===== src/rtl/timestep_controller_pkg.sv =====
// Shared types and field positions for the timestep sequencing FSM.
package tsc_pkg;

  localparam int IW = 10;
  localparam int TW = 2;

  localparam int OP_MSB = 9;
  localparam int OP_LSB = 8;
  localparam int RX_MSB = 7;
  localparam int RX_LSB = 6;
  localparam int RY_MSB = 5;
  localparam int RY_LSB = 4;

  typedef enum logic [1:0] {
    OP_LOAD = 2'b00,
    OP_MOV  = 2'b01,
    OP_ADD  = 2'b10,
    OP_SUB  = 2'b11
  } opcode_t;

  typedef enum logic [TW-1:0] {
    T0 = 2'd0,
    T1 = 2'd1,
    T2 = 2'd2,
    T3 = 2'd3
  } tstep_t;

endpackage


===== src/rtl/timestep_controller_rise_detect.sv =====
// One-flop rising-edge pulse generator for already-synchronised levels.
module rise_detect (
  input  logic clk,
  input  logic rst,
  input  logic level_i,
  output logic rise_o
);

  logic prev_q;
  logic prev_d;

  always_comb begin
    prev_d = level_i;
  end

  always_ff @(posedge clk) begin
    if (rst) prev_q <= 1'b0;
    else     prev_q <= prev_d;
  end

  assign rise_o = level_i & ~prev_q;

endmodule


===== src/rtl/timestep_controller.sv =====
// Instruction sequencer: latches INSTR on an EXEC rise and walks T0..T3 driving
// bus/register-file/ALU enables. Optional macro SINGLE_STEP_EN gates T1..T3 on STEP rises.
module timestep_controller
  import tsc_pkg::*;
(
  input  logic          clk,
  input  logic          rst,
  input  logic [IW-1:0] INSTR,
  input  logic          EXEC,
  input  logic          STEP,
  output logic [TW-1:0] TIME,
  output logic          DONE,
  output logic          EXT_OUT,
  output logic          R_OUT,
  output logic [1:0]    RD_ADDR,
  output logic          R_IN,
  output logic [1:0]    WR_ADDR,
  output logic          A_IN,
  output logic          G_IN,
  output logic          ALU_SUB,
  output logic          G_OUT
);

  tstep_t        state_q, state_d;
  logic [IW-1:0] ir_q, ir_d;
  logic          exec_rise;
  logic          advance;

  logic          r_in_c, a_in_c, g_in_c;
  opcode_t       op;
  logic [1:0]    rx, ry;
  logic          unused_ir;

  rise_detect u_exec_rise (
    .clk     (clk),
    .rst     (rst),
    .level_i (EXEC),
    .rise_o  (exec_rise)
  );

`ifdef SINGLE_STEP_EN
  logic step_rise;

  rise_detect u_step_rise (
    .clk     (clk),
    .rst     (rst),
    .level_i (STEP),
    .rise_o  (step_rise)
  );

  assign advance = step_rise;
`else
  logic unused_step;
  assign unused_step = STEP;
  assign advance     = 1'b1;
`endif

  assign op        = opcode_t'(ir_q[OP_MSB:OP_LSB]);
  assign rx        = ir_q[RX_MSB:RX_LSB];
  assign ry        = ir_q[RY_MSB:RY_LSB];
  assign unused_ir = ^ir_q[3:0];

  // Controls decode only from registered state and IR, never from INSTR.
  always_comb begin
    state_d = state_q;
    ir_d    = ir_q;
    DONE    = 1'b0;
    EXT_OUT = 1'b0;
    R_OUT   = 1'b0;
    RD_ADDR = 2'd0;
    r_in_c  = 1'b0;
    WR_ADDR = 2'd0;
    a_in_c  = 1'b0;
    g_in_c  = 1'b0;
    ALU_SUB = 1'b0;
    G_OUT   = 1'b0;
    unique case (state_q)
      T0: begin
        if (exec_rise) begin
          ir_d    = INSTR;
          state_d = T1;
        end
      end
      T1: begin
        unique case (op)
          OP_LOAD: begin
            EXT_OUT = 1'b1;
            r_in_c  = 1'b1;
            WR_ADDR = rx;
            DONE    = 1'b1;
            if (advance) state_d = T0;
          end
          OP_MOV: begin
            R_OUT   = 1'b1;
            RD_ADDR = ry;
            r_in_c  = 1'b1;
            WR_ADDR = rx;
            DONE    = 1'b1;
            if (advance) state_d = T0;
          end
          OP_ADD, OP_SUB: begin
            R_OUT   = 1'b1;
            RD_ADDR = rx;
            a_in_c  = 1'b1;
            if (advance) state_d = T2;
          end
        endcase
      end
      T2: begin
        R_OUT   = 1'b1;
        RD_ADDR = ry;
        g_in_c  = 1'b1;
        ALU_SUB = op[0];
        if (advance) state_d = T3;
      end
      T3: begin
        G_OUT   = 1'b1;
        r_in_c  = 1'b1;
        WR_ADDR = rx;
        DONE    = 1'b1;
        if (advance) state_d = T0;
      end
    endcase
  end

  // Under single-step, holding a timestep must not repeat its register writes.
  assign R_IN = r_in_c & advance;
  assign A_IN = a_in_c & advance;
  assign G_IN = g_in_c & advance;
  assign TIME = state_q;

  always_ff @(posedge clk) begin
    if (rst) begin
      state_q <= T0;
      ir_q    <= '0;
    end else begin
      state_q <= state_d;
      ir_q    <= ir_d;
    end
  end

endmodule

===== config.mk =====
export PLATFORM = ihp-sg13g2
export DESIGN_NAME = timestep_controller
export DESIGN_NICKNAME = d
export VERILOG_FILES = /design/src/rtl/timestep_controller_pkg.sv /design/src/rtl/timestep_controller_rise_detect.sv /design/src/rtl/timestep_controller.sv
export SDC_FILE = /design/constraint.sdc
export NUM_CORES = 1
export LEC_CHECK = 0
export BUFFER_PORTS_ARGS = -buffer_cell sg13g2_buf_2
export CORE_AREA = 20 20 83 86
export CTS_CLUSTER_DIAMETER = 80
export DETAILED_ROUTE_END_ITERATION = 8
export DIE_AREA = 0 0 103 106
export PLACE_DENSITY = 0.54
export SYNTH_ARGS = -nofsm -noshare
export SYNTH_HDL_FRONTEND = slang
export SYNTH_SLANG_ARGS = --single-unit

===== constraint.sdc =====
create_clock -name clk -period 1 [get_ports clk]
set_input_delay 0.15 -clock clk [delete_from_list [all_inputs] [get_ports clk]]
set_output_delay 0.15 -clock clk [all_outputs]
set_load 0.05 [all_outputs]

==> results of run 1 <==
## cells in the mapped netlist, types with 3 or more instances
library cell  number  area share (%)
dfrbpq_1           9              47
and2_1             6             5.8
mux2_1             6              12
o21ai_1            3             2.9
nor2b_1           15              15
nand2b_1           3             2.9
## registers in the layout, summed over array words and instances, names as in the netlist
register            cells
TIME                    2
ir_q                    6
u_exec_rise.prev_q      1
## layer usage
metal,share of wire (%),global-route usage (%),up-vias
Metal3,51,4.54,4
Metal5,0,0,-
Metal4,0.73,0,0
Metal2,48,6.39,199
Metal1,-,-,271
## what timing repair did
item / CTS / global route
setup buffers: 5 / 0
pin swaps: 0 / 1
setup endpoints to repair: 3 / 6
resized for setup: 2 / 8
## through the flow
step                      util, %  total power (uW)  setup WS [ps]  std cells
after floorplan                 -               611          -53.1         66
after global placement       32.7               649            144         91
after detailed placement     32.7               651            142         91
after CTS                    34.8               792           5.37        100
after global routing         35.7               820          -31.5        100
final                        35.7               789           38.9        100
## report_power, final
group	switching, uW	internal (uW)
clock network	77.8	62.6
logic	65.0	59.1
registers	13.4	511
## final cells by class
class | count | area, sq um | share of cell area (%)
timing repair buffer | 32 | 303 | 22.5
clock inverter | 1 | 5.44 | 0.404
multi-input combinational | 44 | 490 | 36.3
inverter | 2 | 10.9 | 0.808
tie | 9 | 65.3 | 4.85
clock buffer | 3 | 27.2 | 2.02
sequential | 9 | 446 | 33.1
## cell families (layout without fill, tap and decap cells)
family,Yosys count,in the layout,synth area share [%]
buffers and inverters,4,38,2.71
and+or+nand+nor,31,31,30.6
muxes,6,6,11.6
other,1,9,0.775
AOI/OAI and AO/OA,7,7,7.16
DFF,9,9,47.1
## worst max-delay path: stages (launching register included)
cell and delay, ps:
dfrbpq_2 210, nor2b_2 160, nand2_1 70, o21ai_1 60, buf_4 160
## worst max-delay path by stage
| stage | to |
|---|---|
| 2_1_floorplan | RD_ADDR[0] |
| 3_3_place_gp | RD_ADDR[1] |
| 3_5_place_dp | RD_ADDR[1] |
| 4_1_cts | RD_ADDR[1] |
| 5_1_grt | RD_ADDR[1] |
| 6_report | RD_ADDR[1] |
==> results.md, run 1 <==
* Final period util at 96.1%
* Max Cap Violations at 0
* Most common cell after layout, fill and taps aside: buf_2
* Well-tap cell count at 0
* Synthesized flop and latch total at 9
* Outcome: finished, final reports clean
* Required time worst endpoint at approximately 850 ps
* Final setup violation count at 0
* Die W at 103 um
* Routed wl Metal3 at roughly 1100 um
* Num CTS Buffers at 3
* IO buf count at 22
* Synthesized area at around 940 sq um
* H-tree levels at 1
* Maximum clock frequency at 1.04 GHz
* Slew @ Worst Pin at 142 ps
* Largest net degree at the start of global routing at 9
* Post-route cell area at 1350 sq um
* Die H at between 100 and 150 um
* Max-fanout violation count at 0
* Reg2Reg Capture Point: ir_q[6]$_SDFFE_PP0P_
* Post-CTS Hold Buffers at 0
* # diodes at 0
* Num ports at 28
* Routability cong. at approximately 0.50
* Worst-path clk slew at around 60 ps
* Setup CP Type: reg2out
* R2R depth at 4
* Unique masters post-synth at 15
* Fill cell count at roughly 270
* Hold_sp: EXEC
* Core ar. at about 3800 sq um
* Placed cell area at 1240 sq um
* Metal4 wire length at around 15 um
* Vias in the first global route at between 500 and 600
* Hold WC Path Type: in2reg
* Via count at ~470
* RSZ-0062 raised after global routing: yes
* Mean Syn Cell Area at roughly 16 sq um
* WHS at ~180 ps
* Clock Sinks at 9
* Drt first pass iters at 2
* Worst-Skew Late Latency at ~150 ps
* Clock buffer depth at 2
* Rel. slew slack at a little over nine tenths
* Post-synthesis instance total at slightly below 60
* P per Cell Area at between 500 and 600 nW/um^2
* Hold Crit Depth at 3
* Share of the yosys chip area belonging to registers at 47.1%
* Setup_tns at 0 ps
* Nets at 115
* Crit path from: TIME[1]$_SDFFE_PP0P_
* Final WL at just over 2000 um
* Root Buffer: buf_2
* Congestion Overflow GR at 0
* CTS tree: built
* Predominant post-synthesis flop cell: dfrbpq_1
* Share of layout cells above drive strength 1 at around 38%
* Via-per-instance ratio at between 4 and 5
* Maximum vdd ir drop at 5740 uV
* Final Hold Viols at 0
* Total GRT Usage at around 2.7%
* Initial Util at ~25%
* WL/cell at slightly above 20 um
* Initial DRC count at 24
* Crit path capture type: output pin
* DP HPWL at 1640 um
* Metal2 wire length at a little under 1000 um
* First-pass GRT wire length at between 3000 and 4000 um
* Startpoint class of the critical path: register
* Hold EP: u_exec_rise.prev_q$_SDFF_PP0_
* Crit-path max FO at 6
* Row count at 16
* Full die area at ~11000 sq um
* Worst EP arrival at slightly above 800 ps
* R2r startpoint: TIME[1]$_SDFFE_PP0P_
* LEAKAGE at 0.156 uW
* Max Slew Vio Count at 0
* Commonest cells after routing, fill and taps aside: buf_2 (22), nor2b_1 (12), tiehi (9)
* Minimum clock period at between 900 and 1000 ps
* FF-to-FF setup slack at about 130 ps
* Routed Antenna Nets at 0
* DRC viols at 0
* Syn. warnings at 1
* Initial antenna violation count at 0
* Area Growth Syn to Fin at 44.0%
* Layout Skew at between 1 and 1.5 ps
Power figures use the tool's default switching activity.
==> run 2: changes to the inputs <==
--- a/config.mk
+++ b/config.mk
@@ -10,6 +10,7 @@
 export CTS_CLUSTER_DIAMETER = 80
 export DETAILED_ROUTE_END_ITERATION = 8
 export DIE_AREA = 0 0 103 106
+export MAX_ROUTING_LAYER = Metal4
 export PLACE_DENSITY = 0.54
 export SYNTH_ARGS = -nofsm -noshare
 export SYNTH_HDL_FRONTEND = slang
==> constraint.sdc (replaced) <==
create_clock -name clk -period 1.23 [get_ports clk]
set_input_delay 0.1845 -clock clk [delete_from_list [all_inputs] [get_ports clk]]
set_output_delay 0.1845 -clock clk [all_outputs]
set_load 0.05 [all_outputs]
==> run 2 against run 1 <==
Power fell by 20%; first-iteration DRC count fell by 42%; count of clock-buffer cells in the layout did not move; via count fell by 6.1%; non-clock buffer count fell by 7; die area did not move; flip-flop and latch count did not move; sequential power fell by 19%; largest power group unchanged; worst setup slack improved by 94 ps.
==> results.md, run 2 (synthesis results as in run 1) <==
* Required time worst endpoint at 1050 ps (+200 ps)
* Most common cell after layout, fill and taps aside: buf_2
* Outcome: finished, final reports clean
* Fill cell count at 269 (+1.5%)
* Flop pwr share at 67.4% (+0.9 points)
* Post-CTS setup buffers at 0 (-5)
* Commonest cells after routing, fill and taps aside: buf_2 (25), nor2b_1 (14), dfrbpq_1 (9), tiehi (9)
* Net Switching at 124 uW (-21%)
* WL/cell at 20.9 um (+2.0%)
* P_int at 507 uW (-20%)
* Clock power frac at 18.0% (+0.2 points)
* Max-fanout violation count at 0 (unchanged)
* Worst-Skew Late Latency at 160 ps (about the same)
* Final period util at 89.2%
* Die W at 103 um (unchanged)
* Max FFs per register at 6 (unchanged)
* Congestion Overflow GR at 0 (unchanged)
* Final setup violation count at 0 (unchanged)
* Nets at 108 (-6.1%)
* Slew @ Worst Pin at 175 ps (+32.5 ps)
* Maximum vdd ir drop at 1740 uV (-70%)
* IO buf count at 22 (unchanged)
* Routability cong. at 0.642 (+29%)
* Max Slew Vio Count at 0 (unchanged)
* Num ports at 28 (unchanged)
* Clock Sinks at 9 (unchanged)
* CTS tree: built
* Num CTS Buffers at 3 (unchanged)
* Via count at 445 (-6.1%)
* Total GRT Usage at 3.91% (+1.2 points)
* Full die area at 10900 sq um (unchanged)
* Setup CP Type: reg2out
* Final Hold Viols at 0 (unchanged)
* Startpoint class of the critical path: register
* Root Buffer: buf_2
* Area Growth Syn to Fin at 32.2%
* Max stage delay on crit path at 270 ps (+60 ps)
* Initial DRC count at 14 (-42%)
* P per Cell Area at 510 nW/um^2 (-13%)
* Worst EP arrival at 910 ps (+100 ps)
* Via-per-instance ratio at 4.78 (+0.95%)
* Worst Setup Slack, final at 132 ps (+93.5 ps)
* Largest net degree at the start of global routing at 9 (unchanged)
* Row count at 16 (unchanged)
* Layout Skew at 2.48 ps (+1.20 ps)
* Clock buffer depth at 2 (unchanged)
* Post-CTS sizing at 0 (-2)
* H-tree levels at 1 (unchanged)
* Vias in the first global route at 517 (+2.0%)
* Setup_tns at 0 ps (unchanged)
* Final WL at 1940 um (-5.1%)
* Crit-path max FO at 8 (+2)
* Initial antenna violation count at 0 (unchanged)
* Share of layout cells above drive strength 1 at 29.0% (-9.0 points)
* Top reg by flops: ir_q
* Placement Setup Slack at 303 ps (+161 ps)
* Minimum clock period at between 1000 and 1500 ps
* Core ar. at 3770 sq um (unchanged)
* Multi-input logic area at 466 sq um (-4.8%)
* DRC viols at 0 (unchanged)
* DP HPWL at 1560 um (-5.1%)
* Reg area at 441 sq um (-1.2%)
* Sw Ratio at 19.6% (-0.18 points)
* LEAKAGE at 0.161 uW (+3.4%)
* Maximum clock frequency at between 0.9 and 1 GHz
* Crit path capture type: output pin
* # diodes at 0 (unchanged)
* Post-CTS Hold Buffers at 0 (unchanged)
* Hold WC Path Type: in2reg
* Die H at 106 um (unchanged)
* Well-tap cell count at 0 (unchanged)
* Initial Util at 24.8% (unchanged)
* Cell chain of the critical path: nor2b_2 > nand2_1 > o21ai_1 > buf_2
* Drt first pass iters at 2 (unchanged)
* Worst-path clk slew at 60 ps (about the same)
* Slowest CP cell: dfrbpq_1
* Rel. slew slack at 93.0% (-1.3 points)
* Max Cap Violations at 0 (unchanged)
* RSZ-0062 raised after global routing: no
* First-pass GRT wire length at 3150 um (+0.45%)
* Combinational power share at 14.6% (-1.1 points)
* Routed Antenna Nets at 0 (unchanged)
==> run 2: final timing paths <==
| check | start | endpoint | slack (ps) | cells past startpoint |
|---|---|---|---|---|
| max reg2reg | TIME[0]$_SDFFE_PP0P_ | ir_q[6]$_SDFFE_PP0P_ | 310 | 3 |
| min | EXEC | u_exec_rise.prev_q$_SDFF_PP0_ | 210 | 3 |
| max | TIME[1]$_SDFFE_PP0P_ | RD_ADDR[1] | 130 | 4 |
| min reg2reg | u_exec_rise.prev_q$_SDFF_PP0_ | TIME[0]$_SDFFE_PP0P_ | 370 | 3 |
==> run 2: per-stage QoR <==
step / hold WS [ps] / instance area [sq um] / util (%) / std cells / power, uW
after global routing: 220 / 1240 / 32.8 / 93 / 658
after floorplan: 293 / 998 / - / 66 / 495
after global placement: 342 / 1200 / 31.9 / 89 / 523
after CTS: 207 / 1240 / 32.8 / 93 / 637
after detailed placement: 353 / 1200 / 31.9 / 89 / 525
final: 209 / 1240 / 32.8 / 93 / 631
==> run 2: layout make-up <==
cell class / count / area share [%]
multi-input combinational: 44 / 37.7
sequential: 9 / 35.6
timing repair buffer: 25 / 17.9
tie: 9 / 5.28
clock buffer: 3 / 2.20
inverter: 2 / 0.880
clock inverter: 1 / 0.440
==> run 2: per-layer routing <==
| metal | GRT usage [%] | wire, um | part of all wire, % |
|---|---|---|---|
| Metal5 | - | 0 | 0 |
| Metal4 | 0 | 0 | 0 |
| Metal3 | 4.67 | 1000 | 52 |
| Metal2 | 6.76 | 939 | 48 |
==> run 2: worst max-delay path, delay by kind of cell, from the launching register on <==
family,cells,cell delay (ps)
buf+inv,1,170
compound gates,1,50
flops,1,270
simple gates,2,280
==> run 2: power by group through the flow <==
stage	registers, uW	clock network, uW	logic (uW)
4_1_cts	426	119	93.0
2_1_floorplan	433	0	61.8
6_report	425	114	91.9
3_3_place_gp	432	0	91.3
3_5_place_dp	432	0	92.7
5_1_grt	427	131	101
